===== src/rtl/result_uart_pkg.sv =====
// Shared constants, FSM state type and frame byte selection for result_uart_tx.
package result_uart_pkg;

    localparam logic [7:0]  FRAME_HDR  = 8'hA5;
    localparam int unsigned NWORDS     = 16;
    localparam int unsigned WORD_W     = 12;
    localparam int unsigned DATA_BYTES = 32;

    typedef enum logic [2:0] {IDLE, LOAD, SEND, CSUM, FIN} state_e;

    // idx 0 is the header; idx 1..32 walk r1..r16 as {hi nibble, lo byte}.
    function automatic logic [7:0] frame_byte(input logic [NWORDS*WORD_W-1:0] snap,
                                              input logic [5:0]               idx);
        logic [4:0]        j;
        logic [WORD_W-1:0] w;
        j = idx[4:0] - 5'd1;
        w = snap[WORD_W*j[4:1] +: WORD_W];
        if (idx == 6'd0) begin
            return FRAME_HDR;
        end
        return j[0] ? w[7:0] : {4'h0, w[11:8]};
    endfunction

endpackage


===== src/rtl/uart_tx_byte.sv =====
// 8N1 byte serialiser; go is accepted while idle or in the bdone cycle so bytes run back to back.
module uart_tx_byte #(
    parameter int unsigned CLKS_PER_BIT = 434
) (
    input  logic       clk,
    input  logic       rst_n,
    input  logic       go,
    input  logic [7:0] tx_byte,
    output logic       tx,
    output logic       bdone
);

    localparam int unsigned BAUD_W = $clog2(CLKS_PER_BIT);

    logic              active_q, active_d;
    logic              tx_q, tx_d;
    logic [8:0]        shift_q, shift_d;
    logic [3:0]        bit_cnt_q, bit_cnt_d;
    logic [BAUD_W-1:0] baud_q, baud_d;
    logic              baud_last;

    assign baud_last = (baud_q == BAUD_W'(CLKS_PER_BIT - 1));
    assign bdone     = active_q && (bit_cnt_q == 4'd9) && baud_last;
    assign tx        = tx_q;

    always_comb begin
        active_d  = active_q;
        tx_d      = tx_q;
        shift_d   = shift_q;
        bit_cnt_d = bit_cnt_q;
        baud_d    = baud_q;
        if (go && (!active_q || bdone)) begin
            active_d  = 1'b1;
            tx_d      = 1'b0;
            shift_d   = {1'b1, tx_byte};
            bit_cnt_d = 4'd0;
            baud_d    = '0;
        end else if (active_q) begin
            if (baud_last) begin
                baud_d = '0;
                if (bit_cnt_q == 4'd9) begin
                    active_d  = 1'b0;
                    bit_cnt_d = 4'd0;
                    tx_d      = 1'b1;
                end else begin
                    // the stop bit is the 1 parked in shift_q[8]
                    bit_cnt_d = bit_cnt_q + 4'd1;
                    tx_d      = shift_q[0];
                    shift_d   = {1'b1, shift_q[8:1]};
                end
            end else begin
                baud_d = baud_q + BAUD_W'(1);
            end
        end
    end

    always_ff @(posedge clk or negedge rst_n) begin
        if (!rst_n) begin
            active_q  <= 1'b0;
            tx_q      <= 1'b1;
            shift_q   <= '0;
            bit_cnt_q <= '0;
            baud_q    <= '0;
        end else begin
            active_q  <= active_d;
            tx_q      <= tx_d;
            shift_q   <= shift_d;
            bit_cnt_q <= bit_cnt_d;
            baud_q    <= baud_d;
        end
    end

endmodule


===== src/rtl/result_uart_tx.sv =====
// Snapshots r1..r16 on start and streams header + 32 data bytes over UART 8N1.
// Define RESULT_UART_CSUM_EN to append an XOR checksum byte of the data bytes.
module result_uart_tx
    import result_uart_pkg::*;
#(
    parameter int unsigned CLKS_PER_BIT = 434
) (
    input  logic                     clk,
    input  logic                     rst_n,
    input  logic                     start,
    input  logic [NWORDS*WORD_W-1:0] results,
    output logic                     tx,
    output logic                     busy,
    output logic                     done
);

    state_e                    state_q, state_d;
    logic [NWORDS*WORD_W-1:0]  snap_q, snap_d;
    logic [5:0]                byte_idx_q, byte_idx_d;
    logic                      kick_q, kick_d;
    logic                      go;
    logic                      bdone;
    logic [7:0]                tx_byte;
    logic [7:0]                nxt_byte;
`ifdef RESULT_UART_CSUM_EN
    logic [7:0]                csum_q, csum_d;
`endif

    // kick_q marks the first SEND cycle, which launches the header
    assign nxt_byte = frame_byte(snap_q, kick_q ? 6'd0 : byte_idx_q + 6'd1);
    assign busy     = (state_q == LOAD) || (state_q == SEND) || (state_q == CSUM);
    assign done     = (state_q == FIN);

    always_comb begin
        state_d    = state_q;
        snap_d     = snap_q;
        byte_idx_d = byte_idx_q;
        kick_d     = kick_q;
        go         = 1'b0;
        tx_byte    = nxt_byte;
`ifdef RESULT_UART_CSUM_EN
        csum_d     = csum_q;
`endif
        unique case (state_q)
            IDLE: begin
                if (start) begin
                    state_d = LOAD;
                    snap_d  = results;
                end
            end
            LOAD: begin
                byte_idx_d = 6'd0;
                kick_d     = 1'b1;
                state_d    = SEND;
`ifdef RESULT_UART_CSUM_EN
                csum_d     = 8'h00;
`endif
            end
            SEND: begin
                if (kick_q) begin
                    go     = 1'b1;
                    kick_d = 1'b0;
                end else if (bdone) begin
                    if (byte_idx_q < 6'(DATA_BYTES)) begin
                        go         = 1'b1;
                        byte_idx_d = byte_idx_q + 6'd1;
`ifdef RESULT_UART_CSUM_EN
                        csum_d     = csum_q ^ nxt_byte;
`endif
                    end else begin
`ifdef RESULT_UART_CSUM_EN
                        state_d = CSUM;
                        go      = 1'b1;
                        tx_byte = csum_q;
`else
                        state_d = FIN;
`endif
                    end
                end
            end
            CSUM: begin
                if (bdone) begin
                    state_d = FIN;
                end
            end
            FIN: begin
                state_d = IDLE;
            end
            default: begin
                state_d = IDLE;
            end
        endcase
    end

    always_ff @(posedge clk or negedge rst_n) begin
        if (!rst_n) begin
            state_q    <= IDLE;
            snap_q     <= '0;
            byte_idx_q <= '0;
            kick_q     <= 1'b0;
`ifdef RESULT_UART_CSUM_EN
            csum_q     <= '0;
`endif
        end else begin
            state_q    <= state_d;
            snap_q     <= snap_d;
            byte_idx_q <= byte_idx_d;
            kick_q     <= kick_d;
`ifdef RESULT_UART_CSUM_EN
            csum_q     <= csum_d;
`endif
        end
    end

    uart_tx_byte #(
        .CLKS_PER_BIT (CLKS_PER_BIT)
    ) u_byte (
        .clk     (clk),
        .rst_n   (rst_n),
        .go      (go),
        .tx_byte (tx_byte),
        .tx      (tx),
        .bdone   (bdone)
    );

endmodule


===== config.mk =====
export PLATFORM = ihp-sg13g2
export DESIGN_NAME = result_uart_tx
export DESIGN_NICKNAME = d
export VERILOG_FILES = /design/src/rtl/result_uart_pkg.sv /design/src/rtl/uart_tx_byte.sv /design/src/rtl/result_uart_tx.sv
export SDC_FILE = /design/constraint.sdc
export NUM_CORES = 1
export LEC_CHECK = 0
export ABC_CLOCK_PERIOD_IN_PS = 4000
export BUFFER_PORTS_ARGS = -buffer_cell sg13g2_buf_2
export CAP_MARGIN = 0
export CORE_ASPECT_RATIO = 1.75
export CORE_MARGIN = 35
export CORE_UTILIZATION = 45
export DETAILED_ROUTE_END_ITERATION = 8
export GPL_ROUTABILITY_DRIVEN = 0
export GPL_TIMING_DRIVEN = 0
export PLACE_DENSITY_LB_ADDON = 0.1
export SKIP_LAST_GASP = 1
export SLEW_MARGIN = 0
export SYNTH_ARGS = -nofsm -noshare
export SYNTH_HDL_FRONTEND = slang
export SYNTH_HIERARCHICAL = 1
export SYNTH_SLANG_ARGS = --single-unit

===== constraint.sdc =====
create_clock -name clk -period 4 [get_ports clk]
set_clock_uncertainty 0.05 [all_clocks]
set_input_delay 0 -clock clk [delete_from_list [all_inputs] [get_ports clk]]
set_output_delay 0 -clock clk [all_outputs]
set_load 0.02 [all_outputs]

# == After elaboration in Yosys (flattened, before gate mapping) ==
# Index checks and enable logic that the tools add are counted.
# W data, S select, Z words.
# word_totals
regBits,226
# op_classes
mux,39
multipliers,1
magnitude_cmp,1
addsub,4
eq_ne,13
n_reduce_logical,17
n_shift,1
# op_table
op,n
$shiftx A192 B9 Y12,1
$mux W9,7
$mux W6,4
$mux W8,3
$mux W4,4
$mux W3,5
$mux W1,13
$pmux W3 S4,1
$pmux W6 S2,1
$add A9 B1 Y9 const B,1
$eq A9 B9 Y1 const B,1
$ne A2 B1 Y1 const B,4
$add A6 B1 Y6 const B,1
$eq A3 B2 Y1 const B,2
$logic_not A6 Y1,1
$lt A6 B6 Y1 const B,1
$mul A2 B4 Y6 const A,1
$ne A2 B2 Y1 const B,3
$reduce_bool A2 Y1,3
$reduce_and A5 Y1,1
$sub A5 B1 Y5 const B,1
$add A4 B1 Y4 const B,1
$eq A4 B4 Y1 const B,1
$reduce_and A2 Y1,2
9 further kinds,13

# == Depth between registers and ports, before layout ==
# Gate-level depths: netlist of run 1.
# depth
ltp_word,9
ltp_mapped,12
depth_no_buf,10

# == Modules after synthesis ==
# The synthesis of run 1 kept the hierarchy.
# modules_own_cells
module,cells_each,instances,seq_area_each_um2,area_per_inst_um2
result_uart_tx,803,1,9895.7,18386.6
uart_tx_byte,125,1,1175.7,2344.2

# == Worst setup path before layout of run 1 ==
# OpenSTA, ideal clock, no wires.
# synth_path
path_kind,register to register
start,register u_byte.bit_cnt_q[3]
end,register u_byte.shift_q[2]
setup_time_ns,0.122
t_arrival_ns,1.957
path_slack_ns,1.871
path_stages_with_launch,13
t_required_ns,3.828
period_less_slack_ns,2.129
path_cell_list,dfrbpq_1 -> nor2b_1 -> nand3_1 -> nor4_1 -> nand2b_1 -> a21oi_1 -> and4_1 -> nand4_1 -> o21ai_1 -> buf_4 -> buf_16 -> mux2_1 -> mux2_1
# synth_via
elab_chain_cells,9
elab_cells_between_ends,13
cone_classes,eq/ne: 2; mux: 4; reduce/logical: 7
# synth_lines
item,line_no,rtl
from (decl),uart_tx_byte.sv:18,"logic [3:0] bit_cnt_q, bit_cnt_d;"
from (signal assigned),uart_tx_byte.sv:68,bit_cnt_q <= bit_cnt_d;
$eq A4 B4 Y1 *,uart_tx_byte.sv:23,assign bdone = active_q && (bit_cnt_q == 4'd9) && baud_last;
$logic_and A1 B1 Y1 * (2 in series),uart_tx_byte.sv:23,
via bdone,result_uart_tx.sv:22,logic bdone;
$mux W1 *,result_uart_tx.sv:63,end else if (bdone) begin
$mux W1 *,result_uart_tx.sv:60,if (kick_q) begin
$mux W1 *,result_uart_tx.sv:44,unique case (state_q)
via go,result_uart_tx.sv:21,logic go;
$logic_and A1 B1 Y1 *,uart_tx_byte.sv:32,if (go && (!active_q || bdone)) begin
$ne A2 B1 Y1 (no line) / $reduce_bool A2 Y1 (equally long branches),--,
$reduce_and A3 Y1 (no line),--,
to (signal assigned),uart_tx_byte.sv:67,shift_q <= shift_d;
to (decl),uart_tx_byte.sv:17,"logic [8:0] shift_q, shift_d;"
# Mark *: on every way through the listed nets, which the timed path passes. The rest lies on a longest branch.
# A chain may end at the register's enable or synchronous reset.

# == Worst setup path after layout of run 1 ==
# layout_path
start,register u_byte.active_q
end,register u_byte.shift_q[4]
# layout_via
elab_chain_cells,8
elab_cells_between_ends,13
cone_classes,eq/ne: 1; mux: 4; reduce/logical: 8
# layout_lines
item,line_no,rtl
from (decl),uart_tx_byte.sv:15,"logic active_q, active_d;"
from (signal assigned),uart_tx_byte.sv:65,active_q <= active_d;
$logic_and A1 B1 Y1 * (2 in series),uart_tx_byte.sv:23,
via bdone,result_uart_tx.sv:22,
$mux W1 *,result_uart_tx.sv:63,
$mux W1 *,result_uart_tx.sv:60,
$mux W1 *,result_uart_tx.sv:44,
via go,result_uart_tx.sv:21,
$logic_and A1 B1 Y1 *,uart_tx_byte.sv:32,
$ne A2 B1 Y1 (no line) / $reduce_bool A2 Y1 (equally long branches),--,
$reduce_and A3 Y1 (no line),--,
# Marked as above.

==> results of run 1 <==
stage by stage:
step	total power, mW	utilization [%]	hold slack (ps)
4_1_cts	9.12	62.4	188
2_1_floorplan	6.06	-	47.0
3_5_place_dp	6.74	51.3	143
6_report	9.11	62.4	240
3_3_place_gp	6.68	49.8	142
5_1_grt	9.42	62.4	191
sequential cells by signal (all words and copies together) (netlist names), 3 cells and up:
signal and count:
u_byte/shift_q 9, byte_idx_q 6, u_byte/bit_cnt_q 4, state_q 3, snap_q 192, u_byte/baud_q 9
worst max-delay path, stage by stage, from the launching register on:
cell      delay, ps
dfrbpq_1        170
buf_1           100
buf_1           170
inv_1           150
nor4_1          410
nand2b_1        230
a21oi_1         280
and4_1          230
nand4_1         120
o21ai_1         120
buf_4           160
buf_16           80
buf_1           180
mux2_1          210
mux2_1          120
report_power, final:
part	switching, mW	internal [mW]	total, mW
clock	0.719	1.53	2.25
combinational	0.796	1.17	1.97
sequential	0.406	4.49	4.89
kinds of logic (layout without fill, tap and decap cells):
group                     count (synthesis)  after routing  synth area share [%]
buffers and inverters                    83            608                  7.04
muxes                                   252            252                  22.3
xor gates and xnor gates                  1              1                0.0700
DFF                                     226            226                  53.4
and+or+nand+nor                         205            205                  9.06
AOI/OAI and AO/OA                       161            161                  8.14
metal layers:
layer   vias up  part of all wire [%]  GRT usage [%]
Metal4        6                   7.8           1.52
Metal1     4576                     -              -
Metal2     4507                    49           23.5
Metal3      380                    43           15.1
Metal5        -                 0.045              0
placed cells by master (no fill, tap or decap), types with 10 or more instances in the layout:
cell type,count
nand3_1,13
dlygate4sd3_1,193
buf_1,101
nor3_1,20
a22oi_1,15
buf_2,205
dfrbpq_1,226
a221oi_1,26
inv_1,12
nand2_1,31
nor2b_1,10
a21o_1,16
o21ai_1,77
mux2_1,245
buf_4,12
buf_8,38
nor2_1,47
buf_16,46
a21oi_1,27
nand2b_1,36
area by class of cell:
type                            count  area [µm²]  area share (%)
Multi-Input combinational cell    619        8200            29.0
Sequential cell                   226       11100            39.2
Buffer                             70        1380            4.89
Clock buffer                       42        1910            6.74
Inverter                           13        76.2           0.270
Timing Repair Buffer              483        5610            19.9
final timing paths:
check / slack (ps) / depth (start not counted) / endpoint
max: 1090 / 14 / u_byte/shift_q[4]
min: 240 / 2 / u_byte/tx
max reg2reg: 1090 / 14 / u_byte/shift_q[4]
min reg2reg: 240 / 2 / u_byte/tx
max in group asynchronous: 2800 / 6 / snap_q[127]
min in group asynchronous: 250 / 3 / snap_q[165]
Yosys cell counts, drive strengths merged (5+ instances only):
master,instances
o21ai,77
a21oi,27
nor2b,11
or2,9
inv,13
nand2b,38
dfrbpq,226
nand2,31
nand3,13
and4,8
or3,5
a22oi,15
nor2,51
buf,70
nor4,7
mux2,250
and2,6
nor3,20
a21o,16
a221oi,26
timing repair:
item,in CTS,in global routing
setup buffers,0,0
hold buffers,193,0
hold endpoints to repair,193,0
==> impl_metrics.csv, run 1 <==
group,metric,value,unit
status,status,"complete, no violations",
clocking,cts_tree,"done",
yosys,syn_nets,1123,
placed_design,post_dp_cell_area,23200,µm²
sta,slew_headroom,82.9,%
clocking,insertion_delay,260,ps
yosys,synth_top_area_share,53.4,%
yosys,ys_types,36,
global_route,grt_pass1_wl,86500,µm
floorplan,core-area,45200,µm²
floorplan,num_rows,74,
critical_path,cp-end-kind,"flop",
clocking,clock-sinks,226,
global_route,antenna_found_initial,0,
sta,timing.fmax,343,MHz
clocking,clk_path_buf_depth,3,
yosys,synth.area.top_cells,"dfrbpq_1, mux2_1, buf_8, o21ai_1, a221oi_1",
pwr,peakVddDrop,0.0115,V
pwr,p_leak,1350,nW
sta,worst_pin_slew,429,ps
route,drt-metal2-wl,30600,µm
critical_path,path_max_fanout,8,
sta,period_share,72.8,%
placed_design,place_hpwl,49600,µm
run,maxCapViolCount,0,
final_layout,instances_no_fill,1453,
route,wl_metal3,26700,µm
floorplan,start_util,45.8,%
yosys,yosys.area.top_type,"dfrbpq_1",
pwr,power_density,322,nW/µm²
final_layout,antenna_cells,0,
sta,fin_ws,1090,ps
yosys,syn_area,20700,µm²
yosys,synth_ff_type,"dfrbpq_1",
worst_hold_path,hp-class,"reg2reg",
yosys,synth_warnings,4,
sta,drv_fanout,0,
floorplan,io_pins,198,
worst_hold_path,hp-start,"u_byte/tx",
final_layout,finalInstanceArea,28300,µm²
route,wl_metal4,4880,µm
floorplan,tapCellCount,0,
final_layout,area_growth,36.3,%
sta,final-setup-viol-count,0,
yosys,syn_area_per_cell,22.3,µm²
final_layout,drive_gt1_share,21.9,%
sta,finalHoldViolCount,0,
route,wl,62300,µm
floorplan,die_h,354,µm
route,routed-via-count,9469,
global_route,grt_start_max_net_pins,9,
placed_design,dp_slack,1110,ps
yosys,yosysSeqAreaShare,53.4,%
clocking,cts_made_buffers,38,
sta,fin_crit,2910,ps
floorplan,die_x,232,µm
placed_design,io_buffer_count,197,
floorplan,die_area,82200,µm²
clocking,clkTransAtPathRegs,30,ps
route,wl_per_cell,42.9,µm
global_route,grt.overflow.total,0,
final_layout,nNetsFinal,1646,
route,drc_errors,0,
critical_path,required,4090,ps
critical_path,critPathLaunch,"u_byte/active_q",
global_route,grtUsageTotal,9.81,%
global_route,grt_pass1_vias,9955,
sta,timing.setup.tns,0,ps
critical_path,arrival,3000,ps
clocking,cts.root.buffer_cell,"buf_16",
critical_path,r2r_start,"u_byte/active_q",
yosys,synth_cells,928,
critical_path,crit_type,"reg2reg",
route,drtPass1Iterations,5,
sta,rsz0062_at_grt,"no",
clocking,h-tree-depth,3,
route,drtIter0Drc,650,
route,antenna_left,0,
clocking,cts-resized-gates,0,
final_layout,fill_cells,2105,
yosys,ys_seq_elements,226,
route,viasPerCell,6.52,
placed_design,placedCellCount,1218,
critical_path,startpoint_type,"flop",
sta,drv_slew,0,
(Power assumes the default switching activity.)
==> run 2: changes to the inputs <==
ABC_CLOCK_PERIOD_IN_PS = 2700   (was 4000)
clock period = 2.7 ns   (was 4 ns; I/O delays follow)
==> impl_metrics.csv, run 2 (synthesis results as in run 1) <==
group,metric,value,unit
pwr,power_density,477,nW/µm²
floorplan,start_util,45.8,%
clocking,insertion_delay,260,ps
placed_design,placedCellCount,1218,
critical_path,r2r_start,"byte_idx_q[3]",
route,wl_metal3,26700,µm
critical_path,startpoint_type,"flop",
route,viasPerCell,6.52,
route,drt-metal2-wl,30600,µm
sta,rsz0062_at_grt,"no",
clocking,clkTransAtPathRegs,20,ps
pwr,pwr-share-seq,53.7,%
pwr,p_sw,2.85,mW
final_layout,antenna_cells,0,
final_layout,instances_no_fill,1456,
route,wl,62300,µm
worst_hold_path,hp-class,"in2reg",
floorplan,die_x,232,µm
sta,whs,241,ps
pwr,p_leak,1350,nW
status,status,"complete, no violations",
sta,timing.setup.tns,0,ps
final_layout,finalCoreUtilization,62.5,%
floorplan,num_rows,74,
final_layout,top_register,"snap_q",
critical_path,required,2790,ps
final_layout,final_cell_mix,"mux2_1, dfrbpq_1, buf_2",
critical_path,r2r-end,"u_byte/shift_q[4]",
worst_hold_path,hp-start,"results[81]",
clocking,clk_path_buf_depth,3,
pwr,p_int,10.6,mW
placed_design,post_dp_cell_area,23200,µm²
pwr,peakVddDrop,0.0171,V
pwr,p_comb_share,21.6,%
worst_hold_path,worst_hold_path.endpoint,"snap_q[81]",
final_layout,largest_reg_flops,192,
final_layout,final_common_cell,"mux2_1",
route,drtIter0Drc,674,
sta,slew_headroom,83.2,%
route,routed-via-count,9499,
route,wl_per_cell,42.8,µm
clocking,clock-sinks,226,
sta,fin_crit,2540,ps
route,antenna_left,0,
floorplan,die_h,354,µm
global_route,grt_pass1_vias,9954,
floorplan,tapCellCount,0,
final_layout,nNetsFinal,1649,
final_layout,finalInstanceArea,28300,µm²
pwr,power_frac_clock,24.7,%
clocking,cts.root.buffer_cell,"buf_16",
final_layout,top_regs,"snap_q (192), u_byte/baud_q (9), u_byte/shift_q (9)",
critical_path,ff2ff_path_depth,13,
sta,finalHoldViolCount,0,
sta,timing.fmax,394,MHz
run,maxCapViolCount,0,
final_layout,drive_gt1_share,22.1,%
floorplan,core-area,45200,µm²
global_route,antenna_found_initial,0,
global_route,grt.overflow.total,0,
clocking,cts_made_buffers,38,
critical_path,path_max_fanout,8,
sta,worst_pin_slew,421,ps
route,drc_errors,0,
sta,period_share,94.0,%
critical_path,arrival,2630,ps
global_route,grtUsageTotal,9.81,%
sta,final-setup-viol-count,0,
pwr,p_sw_share,21.1,%
clocking,cts_tree,"done",
worst_hold_path,holdPathStages,3,
floorplan,die_area,82200,µm²
placed_design,io_buffer_count,197,
sta,drv_fanout,0,
sta,drv_slew,0,
route,wl_metal4,4900,µm
critical_path,reg2reg_slack,160,ps
critical_path,cp-end-kind,"flop",
route,drtPass1Iterations,5,
final_layout,area_growth,36.5,%
floorplan,io_pins,198,
clocking,h-tree-depth,3,
global_route,grt_start_max_net_pins,9,
placed_design,place_hpwl,49600,µm
critical_path,crit_type,"reg2reg",
global_route,grt_pass1_wl,86500,µm
run 2: worst max-delay path by stage:
stage	from	endpoint	slack, ps	cells past startpoint
final	byte_idx_q[3]	u_byte/shift_q[4]	160	13
after floorplan	u_byte/bit_cnt_q[3]	u_byte/shift_q[2]	570	12
after CTS	byte_idx_q[3]	u_byte/shift_q[4]	60	14
after global routing	u_byte/active_q	u_byte/shift_q[3]	10	14
after global placement	rst_n	snap_q[99]	-450	1
after detailed placement	u_byte/active_q	u_byte/shift_q[2]	-190	14
run 2: stage by stage:
stage	worst slack (ps)	power (mW)
after CTS	62.2	13.5
after detailed placement	-187	9.99
after global routing	10.3	14.0
after global placement	-453	9.89
final	161	13.5
after floorplan	571	8.98
run 2: critical path: stages, from the launching register on:
cell	delay, ps
dfrbpq_1	180
buf_8	80
buf_16	70
buf_1	250
buf_8	170
buf_1	330
buf_4	230
buf_1	200
a221oi_1	150
o21ai_1	220
nand3_1	190
o21ai_1	80
mux2_1	120
mux2_1	100
run 2: power groups by stage:
stage	registers, mW	clock network [mW]	logic (mW)
floorplan	7.03	0	1.95
global placement	7.31	0	2.59
detailed placement	7.29	0	2.70
CTS	7.27	3.34	2.91
global route	7.37	3.45	3.14
finish	7.25	3.33	2.92
run 2: final cells by class:
cell class / instances / area [µm²]
fillers: 2106 / 17000
repair buffers: 486 / 5640
clock buffers: 42 / 1910
plain buffers: 70 / 1380
flip-flops and latches: 226 / 11100
inverters: 13 / 78.0
multi-input cells: 619 / 8220
run 2: timing repair:
| item | 4_1_cts | 5_1_grt |
|---|---|---|
| hold buffers | 193 | 0 |
| setup buffers | 0 | 3 |
| resized for setup | 2 | 2 |
| endpoints found under the hold margin | 193 | 0 |
| pin swaps | 0 | 1 |
| endpoints found under the setup margin | 5 | 7 |
run 2: metal layers:
metal   share of wire, %  vias to the layer above  global-route usage, %
Metal1                 -                     4583                      -
Metal2                49                     4508                   23.5
Metal3                43                      394                   15.1
Metal4               7.9                       14                   1.52
Metal5              0.16                        -                      0
==> run 3: changes to the inputs <==
CORE_ASPECT_RATIO = unset   (was 1.75)
CORE_MARGIN = 20   (was 35)
==> impl_metrics.csv, run 3 (synthesis results as in run 1) <==
group,metric,value,unit
clocking,clock-sinks,226,
placed_design,post_dp_cell_area,23200,µm²
floorplan,tapCellCount,0,
clocking,cts_made_buffers,38,
global_route,antenna_found_initial,0,
pwr,p_leak,1360,nW
clocking,cts_tree,"done",
route,drtPass1Iterations,4,
critical_path,reg2reg_slack,210,ps
sta,fin_crit,2490,ps
sta,timing.fmax,402,MHz
critical_path,ff2ff_path_depth,14,
critical_path,path_cells,"buf_8, buf_1, buf_8, buf_1, inv_1, a21oi_2, and4_1, nand4_1, o21ai_1, buf_4, buf_16, buf_2, mux2_1, mux2_1",
critical_path,cp-end-kind,"flop",
global_route,grt_pass1_wl,81800,µm
route,drtIter0Drc,527,
critical_path,crit_type,"reg2reg",
route,routed-via-count,9428,
global_route,grt_pass1_vias,10000,
clocking,cts.root.buffer_cell,"buf_8",
final_layout,final_common_cell,"mux2_1",
critical_path,r2r-end,"u_byte/shift_q[4]",
placed_design,io_buffer_count,197,
critical_path,critPathLaunch,"kick_q",
critical_path,required,2820,ps
worst_hold_path,hp-class,"in2reg",
critical_path,cp-endpoint,"u_byte/shift_q[4]",
route,wl_per_cell,39.4,µm
critical_path,max_stage_delay,250,ps
pwr,peakVddDrop,0.00550,V
clocking,h-tree-depth,3,
sta,whs,208,ps
final_layout,nNetsFinal,1650,
clocking,clkTransAtPathRegs,30,ps
final_layout,top_register,"snap_q",
final_layout,antenna_cells,0,
sta,drv_fanout,0,
sta,final-setup-viol-count,0,
critical_path,r2r_start,"kick_q",
sta,rsz0062_at_grt,"no",
global_route,grt_start_max_net_pins,9,
floorplan,start_util,45.7,%
final_layout,top_regs,"snap_q (192), u_byte/baud_q (9), u_byte/shift_q (9)",
route,antenna_left,0,
sta,fin_ws,212,ps
clocking,insertion_delay,300,ps
route,wl,57500,µm
status,status,"complete, no violations",
final_layout,largest_reg_flops,192,
sta,drv_slew,0,
final_layout,drive_gt1_share,22.2,%
critical_path,path_max_fanout,8,
floorplan,die_area,64800,µm²
pwr,power_density,469,nW/µm²
route,viasPerCell,6.47,
global_route,grt.overflow.total,0,
sta,worst_pin_slew,451,ps
sta,period_share,92.2,%
placed_design,place_hpwl,43500,µm
floorplan,core-area,45300,µm²
final_layout,finalInstanceArea,28100,µm²
run,maxCapViolCount,0,
global_route,grtUsageTotal,11.5,%
critical_path,arrival,2610,ps
sta,finalHoldViolCount,0,
floorplan,num_rows,56,
placed_design,dp_slack,-107,ps
floorplan,die_h,255,µm
sta,slew_headroom,82.0,%
route,drc_errors,0,
clocking,clk_path_buf_depth,3,
final_layout,area_growth,35.6,%
critical_path,startpoint_type,"flop",
floorplan,die_x,255,µm
floorplan,io_pins,198,
critical_path,slowest_stage,"inv_1",
final_layout,final_cell_mix,"mux2_1, dfrbpq_1, buf_2",
[run 3: how the worst min path moves through the flow]
stage | start | to | slack [ps] | cells after the start
floorplan | rst_n | byte_idx_q[0] | 50 | 0
finish | results[73] | snap_q[73] | 210 | 3
global placement | results[83] | snap_q[83] | 140 | 2
global route | results[160] | snap_q[160] | 180 | 3
detailed placement | results[20] | snap_q[20] | 140 | 2
CTS | results[102] | snap_q[102] | 180 | 3
[run 3: timing repair]
action | in CTS | in global routing
pin swaps | 0 | 1
endpoints found under the hold margin | 193 | 0
gates resized for setup | 2 | 3
setup buffers | 0 | 3
hold buffers | 193 | 0
setup endpoints to repair | 7 | 8
[run 3: power breakdown]
| part | internal [mW] | switching [mW] | total [mW] |
|---|---|---|---|
| clock | 2.02 | 1.03 | 3.05 |
| combinational | 1.73 | 1.15 | 2.88 |
| sequential | 6.65 | 0.597 | 7.24 |
[run 3: per-layer routing]
layer	GRT usage (%)	share of wire, %	wire (µm)
Metal2	27.4	49	28200
Metal3	19.2	47	27100
Metal4	0.281	3.8	2160
Metal5	0	0.070	40
[run 3: cell type report]
class | count | area (µm²)
Multi-Input combinational cell | 619 | 8220
Clock buffer | 42 | 1710
Fill cell | 2119 | 17200
Inverter | 13 | 76.2
Timing Repair Buffer | 487 | 5650
Sequential cell | 226 | 11100
Buffer | 70 | 1380
[run 3: critical path, delay by kind of cell (launching register included)]
kind	cells	cell delay (ps)
AND/OR/NAND/NOR	2	320
multiplexers	2	300
flip-flops	1	190
buffers and inverters	8	1200
AO/OA/AOI/OAI	2	310
[run 3: through the flow]
stage               setup TNS [ps]  power, mW  utilization (%)  cells
floorplan                        0       8.98                -    928
global placement            -77880       9.88             49.7   1125
detailed placement            -372       9.93             51.2   1219
CTS                              0       13.2             62.0   1454
global route                     0       13.6             62.0   1457
finish                           0       13.2             62.0   1457
